File: config.mk
export PLATFORM = asap7
export DESIGN_NAME = hamming_serial_rx
export DESIGN_NICKNAME = d
export VERILOG_FILES = /design/src/rtl/hamming_serial_rx.sv
export SDC_FILE = /design/constraint.sdc
export NUM_CORES = 1
export LEC_CHECK = 0
export BUFFER_PORTS_ARGS = -buffer_cell BUFx4_ASAP7_75t_R
export CAP_MARGIN = 20
export CORE_ASPECT_RATIO = 1.4
export CORE_MARGIN = 3
export CORE_UTILIZATION = 40
export CORNER = WC
export CTS_CLUSTER_SIZE = 24
export DETAILED_ROUTE_END_ITERATION = 6
export GPL_ROUTABILITY_DRIVEN = 0
export PLACE_DENSITY_LB_ADDON = 0.12
export SYNTH_ARGS = -nofsm -noshare
export SYNTH_HDL_FRONTEND = slang
export SYNTH_SLANG_ARGS = --single-unit
export TNS_END_PERCENT = 10
File: constraint.sdc
# times in ps, capacitances in fF
create_clock -name clk -period 420 [get_ports clk]
set_input_delay 42 -clock clk [delete_from_list [all_inputs] [get_ports clk]]
set_output_delay 42 -clock clk [all_outputs]
set_load 2 [all_outputs]
File: src/rtl/hamming_serial_rx.sv
// Serial Hamming(12,8) receiver: LSB-first codeword in, single-error-corrected byte out.
// data_valid rises two edges after the 12th bit; the result holds until data_ready.
module hamming_serial_rx #(
  parameter int TIMEOUT_CYCLES = 64
) (
  input  logic       clk,
  input  logic       reset,
  input  logic       rx_start,
  input  logic       rx_bit,
  input  logic       rx_bit_valid,
  input  logic       endereco_in,
  input  logic       data_ready,
  output logic [7:0] data_out,
  output logic       data_valid,
  output logic       endereco_out,
  output logic [3:0] syndrome,
  output logic       corrected,
  output logic       uncorrectable,
  output logic       frame_error,
  output logic       busy
);

  localparam int IW = $clog2(TIMEOUT_CYCLES + 1);

  typedef enum logic [1:0] {IDLE, SHIFT, CHECK, HOLD} state_t;

  state_t        state;
  logic [11:0]   sr;
  logic [3:0]    bit_cnt;
  logic [IW-1:0] idle_cnt;
  logic          addr_q;

  logic [3:0]    syn;
  logic [7:0]    raw_dat;
  logic [7:0]    flip;
  logic          syn_fix;
  logic          syn_bad;

  always_comb begin
    syn[0]  = sr[0] ^ sr[2] ^ sr[4] ^ sr[6] ^ sr[8] ^ sr[10];
    syn[1]  = sr[1] ^ sr[2] ^ sr[5] ^ sr[6] ^ sr[9] ^ sr[10];
    syn[2]  = sr[3] ^ sr[4] ^ sr[5] ^ sr[6] ^ sr[11];
    syn[3]  = sr[7] ^ sr[8] ^ sr[9] ^ sr[10] ^ sr[11];
    raw_dat = {sr[11], sr[10], sr[9], sr[8], sr[6], sr[5], sr[4], sr[2]};
    syn_fix = (syn != 4'd0) && (syn <= 4'd12);
    syn_bad = (syn >= 4'd13);
    // Only syndromes pointing at data positions change the byte; parity hits leave it alone.
    flip = 8'h00;
    case (syn)
      4'd3:    flip = 8'h01;
      4'd5:    flip = 8'h02;
      4'd6:    flip = 8'h04;
      4'd7:    flip = 8'h08;
      4'd9:    flip = 8'h10;
      4'd10:   flip = 8'h20;
      4'd11:   flip = 8'h40;
      4'd12:   flip = 8'h80;
      default: flip = 8'h00;
    endcase
  end

  always_ff @(posedge clk or posedge reset) begin
    if (reset) begin
      state         <= IDLE;
      sr            <= 12'h000;
      bit_cnt       <= 4'd0;
      idle_cnt      <= '0;
      addr_q        <= 1'b0;
      data_out      <= 8'h00;
      data_valid    <= 1'b0;
      endereco_out  <= 1'b0;
      syndrome      <= 4'h0;
      corrected     <= 1'b0;
      uncorrectable <= 1'b0;
      frame_error   <= 1'b0;
      busy          <= 1'b0;
    end else begin
      frame_error <= 1'b0;
      case (state)
        IDLE: begin
          if (rx_start) begin
            state    <= SHIFT;
            bit_cnt  <= 4'd0;
            idle_cnt <= '0;
            addr_q   <= endereco_in;
            busy     <= 1'b1;
          end
        end
        SHIFT: begin
          // bit_cnt==12 is the one settle cycle between the last bit and CHECK.
          if (bit_cnt == 4'd12) begin
            state <= CHECK;
          end else if (rx_bit_valid) begin
            sr       <= {rx_bit, sr[11:1]};
            bit_cnt  <= bit_cnt + 4'd1;
            idle_cnt <= '0;
          end else if (idle_cnt == IW'(TIMEOUT_CYCLES - 1)) begin
            state       <= IDLE;
            busy        <= 1'b0;
            frame_error <= 1'b1;
            idle_cnt    <= '0;
            bit_cnt     <= 4'd0;
          end else begin
            idle_cnt <= idle_cnt + 1'b1;
          end
        end
        CHECK: begin
          state         <= HOLD;
          data_out      <= raw_dat ^ flip;
          syndrome      <= syn;
          corrected     <= syn_fix;
          uncorrectable <= syn_bad;
          endereco_out  <= addr_q;
          data_valid    <= 1'b1;
        end
        HOLD: begin
          if (data_ready) begin
            state      <= IDLE;
            data_valid <= 1'b0;
            busy       <= 1'b0;
          end
        end
        default: begin
          state <= IDLE;
          busy  <= 1'b0;
        end
      endcase
    end
  end

endmodule

## Yosys cells after proc, flatten, opt, wreduce, memory -nomap -nowiden

Memory sizes are Yosys's and may differ from the RTL's.
Cells that the tools add are included.
Widths: inputs -> output; s select.

| storage, ports and cells | value |
|---|---|
| memories kept | 1 |
| word-level logic and storage cells | 91 |
| input bits | 7 |
| bits in read-only memories | 128 |
| register bits | 44 |

| operators by class | value |
|---|---|
| reduce and logical (&&, ||, !) cells | 13 |
| eq/ne operators | 13 |
| bitwise operators | 20 |
| order comparisons | 2 |
| add/sub/neg operators | 2 |
| multiplexer cells | 27 |

Memories:

| name | depth | width | read ports | clocked after Yosys merged registers in | wr ports | RTL line | source |
|---|---|---|---|---|---|---|---|
| (no name shown) | 16 | 8 | 1 | 0 | 0 | 49 | `case (syn)` |

Operators with widths:

| cell | number |
|---|---|
| $mux 7 | 4 |
| $xor 1x1->1 | 18 |
| $mux 4 | 4 |
| $pmux 7 s2 | 1 |
| $mux 2 | 5 |
| $ne 2x2->1 const B | 5 |
| $mux 1 | 9 |
| $ne 3x3->1 const B | 3 |
| $pmux 2 s4 | 1 |
| $pmux 4 s2 | 1 |
| $reduce_and 4->1 | 2 |
| $xor 8x8->8 | 1 |
| $add 7x1->7 const B | 1 |
| $eq 7x6->1 const B | 1 |
| $reduce_and 3->1 | 2 |
| $reduce_and 6->1 | 1 |
| $add 4x1->4 const B | 1 |
| $eq 2x2->1 const B | 2 |
| $eq 4x4->1 const B | 1 |
| $ge 4x4->1 const B | 1 |
| $le 4x4->1 const B | 1 |
| $reduce_and 2->1 | 2 |
| $reduce_bool 2->1 | 2 |
| $reduce_bool 4->1 | 1 |
| 7 further kinds | 7 |

## Logic depth before layout (Yosys ltp)

Gate-level depths: netlist of the first run.

| depth | value |
|---|---|
| depth in word-level cells | 7 |
| depth in mapped cells | 7 |
| depth with buffers taken out | 5 |

## Worst setup path before layout of the first run

OpenSTA, ideal clock, no wires.

| timing path | value |
|---|---|
| path kind | flip-flop to flip-flop |
| start | register sr[2] |
| end | register data_out[1] |
| path buffers | 1 |
| slack | -28.9 ps |
| data required time | 409.4 ps |
| arrival | 438.4 ps |
| cell stages (with the launch flop) | 7 |
| clock period less this slack | 448.9 ps |
| cell sequence | DFFASRHQNx1 XNOR2x1 XNOR2x1 XNOR2x2 OR5x1 OA211x2 BUFx6f |

| between the ends | value |
|---|---|
| cells in the longest elaborated chain, start to end | 7 |
| elaborated cells on any way between the ends | 12 |
| classes of those cells | bitwise: 11; memory: 1 |

Ends and longest elaborated chain:

| what | RTL line | source |
|---|---|---|
| start, declared | 28 | `logic [11:0] sr;` |
| start signal, assigned | 94 | `sr <= {rx_bit, sr[11:1]};` |
| $xor 1x1->1 (on tied branches) (5 in a row) | 41, 40 |  |
| $mem_v2 16x8 (*) | n/a |  |
| $xor 8x8->8 (*) | 109 | `data_out <= raw_dat ^ flip;` |
| end signal, assigned | 109 |  |
| end, declared | 13 | `output logic [7:0] data_out,` |

Every way passes the cells marked *; elsewhere a longest branch is shown, timed or not.
A chain may end at the register's enable or synchronous reset.

## Final worst setup path of the first run

| timing path | value |
|---|---|
| start | register sr[6] |
| end | register data_out[2] |

| between the ends | value |
|---|---|
| cells in the longest elaborated chain, start to end | 5 |
| elaborated cells on any way between the ends | 10 |
| classes of those cells | bitwise: 9; memory: 1 |

Ends and longest elaborated chain:

| what | RTL line |
|---|---|
| $xor 1x1->1 (on tied branches) (3 in a row) | 41, 40 |
| $mem_v2 16x8 (*) | n/a |
| $xor 8x8->8 (*) | 109 |

Marked as above.

==> results of run 1 <==
## per-layer routing
layer | vias to the layer above | wire (um)
M2 | 1460 | 284
M6 | 0 | 0
M3 | 108 | 386
M5 | 0 | 25
M4 | 24 | 36
M1 | 1052 | -
M7 | - | 0
## stage by stage
step	worst slack [ps]	hold slack (ps)	util (%)	setup TNS, ps	area [um^2]
after detailed placement	-1.613	85.64	48.80	-6.334	46.32
after global routing	-10.30	20.97	50.29	-67.81	47.73
after CTS	-0.2952	22.03	50.18	-0.5391	47.63
after global placement	0.1133	86.32	48.80	0	46.32
final	-2.059	23.20	50.29	-2.477	47.73
after floorplan	-28.93	56.85	-	-214.6	41.39
## power breakdown
part           switching (mW)  total [mW]  leakage, nW  internal [mW]
combinational           0.250       0.472          325          0.221
clock                  0.0288      0.0582         14.9         0.0294
sequential             0.0258       0.167          110          0.142
## registers in the layout, indices dropped and copies added, names as in the netlist
signal / count
endereco_out: 1
bit_cnt: 4
corrected: 1
state: 2
syndrome: 4
uncorrectable: 1
frame_error: 1
addr_q: 1
idle_cnt: 7
sr: 12
data_out: 8
data_valid: 1
busy: 1
## cell families (layout without fill, tap and decap cells)
family | after synthesis | after routing
AND/OR/NAND/NOR | 87 | 87
AO/OA/AOI/OAI | 66 | 66
buffers and inverters | 55 | 104
flip-flops | 44 | 44
XOR/XNOR | 20 | 20
other | 1 | 44
## synthesized netlist by cell type
library cell,instances
AND4x1_ASAP7_75t_R,11
AND2x2_ASAP7_75t_R,18
AOI21x1_ASAP7_75t_R,14
XNOR2x2_ASAP7_75t_R,2
OA21x2_ASAP7_75t_R,10
NOR2x1_ASAP7_75t_R,5
AO211x2_ASAP7_75t_R,1
OR4x1_ASAP7_75t_R,4
OAI21x1_ASAP7_75t_R,3
BUFx6f_ASAP7_75t_R,12
TIEHIx1_ASAP7_75t_R,1
AO221x1_ASAP7_75t_R,3
XNOR2x1_ASAP7_75t_R,12
OR5x1_ASAP7_75t_R,9
INVx1_ASAP7_75t_R,34
DFFASRHQNx1_ASAP7_75t_R,44
NAND2x1_ASAP7_75t_R,15
AND3x1_ASAP7_75t_R,10
XOR2x2_ASAP7_75t_R,6
OR3x1_ASAP7_75t_R,15
AO21x1_ASAP7_75t_R,23
BUFx2_ASAP7_75t_R,9
AO31x2_ASAP7_75t_R,2
OA211x2_ASAP7_75t_R,9
OA31x2_ASAP7_75t_R,1
## worst paths after layout
check                           cells after the start          end   startpoint  slack, ps
worst min register to register                      1  idle_cnt[6]  idle_cnt[6]         86
worst max register to register                      5  data_out[2]        sr[6]         -2
max in group asynchronous                           4  idle_cnt[2]        reset        266
worst min-delay path                                3        sr[8]        reset         23
min in group clk                                    4   data_valid   data_ready         23
worst max-delay path                                5  data_out[2]        sr[6]         -2
## area by class of cell
class	count	share of cell area, %
clock buffer	7	1.802
inverter	34	3.146
multi-input combinational	173	39.62
sequential	44	34.94
tap	84	5.131
tie	44	4.032
timing repair buffer	63	11.33
## worst max-delay path: cells and delay by family (launching register included)
kind | cells | cell delay [ps]
and+or+nand+nor | 1 | 72
xor gates and xnor gates | 3 | 169
AOI/OAI and AO/OA | 1 | 57
DFF | 1 | 119
## repair_timing
item	CTS	global route
setup buffers	2	1
endpoints found under the hold margin	20	0
hold buffers	4	0
pin swaps	1	2
cloned	0	0
resized for setup	1	2
setup endpoints to repair	8	19
==> insert_results.sql, run 1 <==
INSERT INTO impl_metrics (metric_group, metric, value, unit) VALUES
('outcome', 'outcome', 'finished with violations', ''),
('outcome', 'failed_checks', 'negative setup slack', ''),
('setup_path', 'critical-path-slowest-cell', 'DFFASRHQNx1_ASAP7_75t_R', ''),
('sta', 'worst_pin_slew', '141.9', 'ps'),
('synthesis', 'synthAdderAreaFrac', '0', '%'),
('sta', 'final_critical_path_setup_slack', '-2.059', 'ps'),
('sta', 'hold_viol_final', '0', ''),
('placed_design', 'portBuffers', '24', ''),
('floorplanning', 'initial_utilization', '41.63', '%'),
('power', 'power', '697.5', 'uW'),
('global_routing', 'grt_overflow_total', '0', ''),
('synthesis', 'synthDominantCellAreaShare', '42.21', '%'),
('floorplanning', 'ioPinCount', '25', ''),
('sta', 'slew_violations', '0', ''),
('floorplanning', 'placementRows', '42', ''),
('sta', 'min_period_over_period', '100.5', '%'),
('synthesis', 'synthCells', '273', ''),
('cts', 'clk-insertion-delay-late', '81', 'ps'),
('setup_path', 'critPathMostFrequentCell', 'XOR2x2_ASAP7_75t_R', ''),
('setup_path', 'critical_path.endpoint_type', 'flop', ''),
('setup_path', 'timing.critical_path.slowest_cell_delay', '119', 'ps'),
('finish', 'areaGrowthSynthToFinish', '20.81', '%'),
('synthesis', 'synth_compound_area_share', '18.78', '%'),
('synthesis', 'ys_seq_elements', '44', ''),
('sta', 'final_setup_violations', '2', ''),
('cts', 'clock-root-buffer', 'BUFx4_ASAP7_75t_R', ''),
('sta', 'slew_headroom', '55.67', '%'),
('setup_path', 'worstSetupPathType', 'flop to flop', ''),
('cts', 'tritoncts.num_buffers', '5', ''),
('synthesis', 'post_synth_instance_area', '39.51', 'um^2'),
('placed_design', 'placed_cells_incl_taps', '435', ''),
('route', 'ant_nets', '0', ''),
('hold_path', 'path_type_of_the_worst_min_delay_path', 'input pin to async pin', ''),
('global_routing', 'first_pass_grt_wire_length', '1215', 'um'),
('sta', 'clock-skew-final', '5.197', 'ps'),
('synthesis', 'post-synth-top-area-cell', 'DFFASRHQNx1_ASAP7_75t_R', ''),
('cts', 'cts.clk_slew.worst_paths', '34', 'ps'),
('power', 'leakage', '450.0', 'nW'),
('setup_path', 'crit_required', '496', 'ps'),
('synthesis', 'post_synth_num_cell_types', '25', ''),
('setup_path', 'worst_setup_path_start_kind', 'flop', ''),
('synthesis', 'yosys.area_share.xor_xnor', '8.561', '%'),
('global_routing', 'm4_usage', '1.052', '%'),
('finish', 'layout.nets', '372', ''),
('route', 'via_density', '5.889', ''),
('finish', 'final-seq-area', '16.68', 'um^2'),
('job', 'drv_cap', '0', ''),
('cts', 'htree_num_levels', '2', ''),
('synthesis', 'sequential_element_share_of_the_synthesized_area', '42.21', '%'),
('global_routing', 'pin_count_of_the_biggest_net_entering_global_routing', '26', ''),
('route', 'detail_route.wirelength', '732', 'um'),
('synthesis', 'yosysWarningCount', '1', ''),
('finish', 'num-fill-cells', '533', ''),
('floorplanning', 'die_width', '14.40', 'um'),
('cts', 'cts-root-to-sink-buffers', '2', ''),
('global_routing', 'grtUsagem2', '7.415', '%'),
('route', 'drtIter0Drc', '59', ''),
('sta', 'max_freq', '2369', 'MHz'),
('power', 'power_density', '14610', 'mW/mm^2'),
('setup_path', 'worstPathArrival', '498', 'ps'),
('route', 'route.detailed.wl_per_inst', '1.630', 'um'),
('sta', 'post-route-min-period', '422.1', 'ps'),
('cts', 'cts_tree', 'done', ''),
('global_routing', 'globalRoute.busiestLayer', 'M2', ''),
('finish', 'layout_common_cells', 'DFFASRHQNx1_ASAP7_75t_R (44), TIEHIx1_ASAP7_75t_R (44), INVx1_ASAP7_75t_R (33), BUFx2_ASAP7_75t_R (33), BUFx4_ASAP7_75t_R (29)', ''),
('finish', 'drive_above_1_share', '33.15', '%'),
('floorplanning', 'floorplan.die_area', '255.7', 'um^2'),
('synthesis', 'synth_area_leaders', 'DFFASRHQNx1_ASAP7_75t_R (42%), XNOR2x1_ASAP7_75t_R (5.3%), AO21x1_ASAP7_75t_R (5.1%)', ''),
('route', 'via_count', '2644', ''),
('sta', 'grt_setup_unrepaired', 'true', ''),
('finish', 'instances_no_fill', '449', '');
No activity file was read; power rests on OpenSTA's default activity.
==> run 2, diff against run 1 <==
--- a/config.mk
+++ b/config.mk
@@ -20,2 +20 @@
 export SYNTH_SLANG_ARGS = --single-unit
-export TNS_END_PERCENT = 10
--- a/constraint.sdc
+++ b/constraint.sdc
@@ -4,2 +4,2 @@
 set_output_delay 42 -clock clk [all_outputs]
-set_load 2 [all_outputs]
+set_load 1 [all_outputs]
==> insert_results.sql, run 2 (synthesis gave the netlist of run 1 again) <==
INSERT INTO impl_metrics (metric_group, metric, value, unit) VALUES
('finish', 'layout_common_cells', 'DFFASRHQNx1_ASAP7_75t_R (44), TIEHIx1_ASAP7_75t_R (44), BUFx2_ASAP7_75t_R (35)', ''),
('setup_path', 'timing.critical_path.slowest_cell_delay', '122', 'ps'),
('sta', 'final_critical_path_setup_slack', '-9.095', 'ps'),
('setup_path', 'reg2reg_slack', '-9', 'ps'),
('cts', 'cts-root-to-sink-buffers', '2', ''),
('placed_design', 'portBuffers', '24', ''),
('floorplanning', 'core_area', '94.92', 'um^2'),
('floorplanning', 'placementRows', '42', ''),
('sta', 'post-route-min-period', '429.1', 'ps'),
('outcome', 'failed_checks', 'negative setup slack', ''),
('finish', 'layout_top_registers', 'sr: 12 flops, data_out: 8 flops, idle_cnt: 7 flops', ''),
('setup_path', 'critical-path-slowest-cell', 'DFFASRHQNx1_ASAP7_75t_R', ''),
('global_routing', 'm4_usage', '1.098', '%'),
('cts', 'clk-insertion-delay-late', '82', 'ps'),
('finish', 'areaGrowthSynthToFinish', '22.03', '%'),
('floorplanning', 'die_width', '14.40', 'um'),
('global_routing', 'first_pass_grt_wire_length', '1243', 'um'),
('route', 'drc', '0', ''),
('placed_design', 'dp.final_hpwl', '592.4', 'um'),
('cts', 'cts.clk_slew.worst_paths', '37', 'ps'),
('sta', 'hold-worst-slack', '23.08', 'ps'),
('cts', 'cts_tree', 'done', ''),
('sta', 'grt_setup_unrepaired', 'true', ''),
('floorplanning', 'ioPinCount', '25', ''),
('power', 'peakVddDrop', '4260', 'uV'),
('sta', 'fin_tns_setup', '-43.81', 'ps'),
('hold_path', 'min-delay-start', 'data_ready', ''),
('setup_path', 'critical_path.endpoint_type', 'flop', ''),
('job', 'drv_cap', '0', ''),
('sta', 'slew_violations', '0', ''),
('route', 'drt_first_pass_iters', '4', ''),
('setup_path', 'top_family_by_delay_on_critical_path', 'XOR/XNOR gates', ''),
('hold_path', 'path_type_of_the_worst_min_delay_path', 'input pin to flop', ''),
('power', 'power', '715.7', 'uW'),
('power', 'leakage', '459.4', 'nW'),
('finish', 'layout.nets', '376', ''),
('route', 'via_density', '5.923', ''),
('setup_path', 'worstPathCellList', 'XOR2x2 > XNOR2x1 > XNOR2x1 > OR5x1 > OA211x2', ''),
('floorplanning', 'dieHeight', '17.76', 'um'),
('setup_path', 'critPathMostFrequentCell', 'XNOR2x1_ASAP7_75t_R', ''),
('sta', 'slew_headroom', '53.46', '%'),
('global_routing', 'pin_count_of_the_biggest_net_entering_global_routing', '25', ''),
('finish', 'antenna-diode-count', '0', ''),
('global_routing', 'grt_overflow_total', '0', ''),
('setup_path', 'worstPathArrival', '503', 'ps'),
('cts', 'htree_num_levels', '2', ''),
('sta', 'hold_viol_final', '0', ''),
('global_routing', 'global_route.usage.total', '3.613', '%'),
('cts', 'tritoncts.num_buffers', '5', ''),
('setup_path', 'launch_point_of_the_worst_reg_to_reg_path', 'sr[6]', ''),
('setup_path', 'cp_num_buf_inv', '0', ''),
('power', 'power_density', '14840', 'mW/mm^2'),
('finish', 'final_core_util', '50.80', '%'),
('route', 'ant_nets', '0', ''),
('global_routing', 'grtUsagem2', '7.342', '%'),
('outcome', 'outcome', 'finished with violations', ''),
('global_routing', 'globalRoute.busiestLayer', 'M3', ''),
('sta', 'min_period_over_period', '102.2', '%'),
('global_routing', 'use_m3', '7.759', '%'),
('global_routing', 'first_global_vias', '2496', ''),
('setup_path', 'crit_path_max_fanout', '9', ''),
('setup_path', 'setup.worst_path.start', 'sr[6]', ''),
('sta', 'worst_pin_slew', '148.9', 'ps'),
('setup_path', 'worst_setup_path_start_kind', 'flop', ''),
('sta', 'final_setup_violations', '9', ''),
('cts', 'clkSinkCount', '44', ''),
('floorplanning', 'floorplan.die_area', '255.7', 'um^2'),
('route', 'detail_route.wirelength', '756', 'um'),
('cts', 'clock-root-buffer', 'BUFx4_ASAP7_75t_R', ''),
('finish', 'drive_above_1_share', '33.88', '%'),
('route', 'route.detailed.wl_per_inst', '1.669', 'um'),
('route', 'via_count', '2683', ''),
('sta', 'clock-skew-final', '5.475', 'ps'),
('finish', 'largest-register', 'sr', ''),
('setup_path', 'crit_required', '494', 'ps'),
('floorplanning', 'initial_utilization', '41.63', '%'),
('route', 'drtIter0Drc', '67', ''),
('sta', 'max_freq', '2330', 'MHz'),
('setup_path', 'worstSetupPathType', 'flop to flop', ''),
('finish', 'largest_register_ffs', '12', '');
==> run 2: cell count changes in the layout (fill, tap and decap cells not counted), sizes merged <==
cell	change
BUF	+3
XNOR2	+1
==> run 2: final timing paths <==
| path | end | depth (start not counted) |
|---|---|---|
| setup / recovery | data_out[4] | 5 |
| hold / removal | data_valid | 4 |
| setup reg to reg | data_out[4] | 5 |
| hold reg to reg | idle_cnt[6] | 1 |
| max in group asynchronous | sr[4] | 4 |
| min in group asynchronous | sr[9] | 3 |
==> run 2: worst register-to-register path, delay by kind of cell, from the launching register on <==
kind	cells	stage delay, ps
xor+xnor	3	164
simple gates	1	80
compound gates	1	57
flops	1	122
==> run 2: final cells by class <==
cell class                 count  area (um^2)
inverter                      34        1.531
timing repair buffer          66        5.774
fill                         547        46.70
tap                           84        2.449
clock buffer                   7       0.7873
sequential                    44        16.68
multi-input combinational    174        19.07
tie                           44        1.925
==> run 2: layer usage <==
metal,vias up,routed length [um]
M4,20,34
M5,0,24
M1,1058,-
M7,-,0
M6,0,0
M2,1509,298
M3,96,399
==> run 2: what timing repair did <==
item	in CTS	in global routing
gates resized for setup	2	0
endpoints found under the hold margin	3	2
setup buffers	4	1
gates cloned	1	0
setup endpoints to repair	8	10
pin swaps	5	0
hold buffers	3	1
==> run 2: through the flow <==
stage	instance area (um^2)	worst slack, ps	std cells
3_5_place_dp	46.50	-2.165	436
5_1_grt	48.22	-21.23	453
2_1_floorplan	41.44	-28.22	316
4_1_cts	48.00	-4.969	451
3_3_place_gp	46.50	-0.7859	436
6_report	48.22	-9.095	453
==> run 2: report_power, final <==
part           switching [mW]  internal (mW)
clock                  0.0291         0.0265
sequential             0.0253          0.142
combinational           0.253          0.239
total                   0.308          0.407
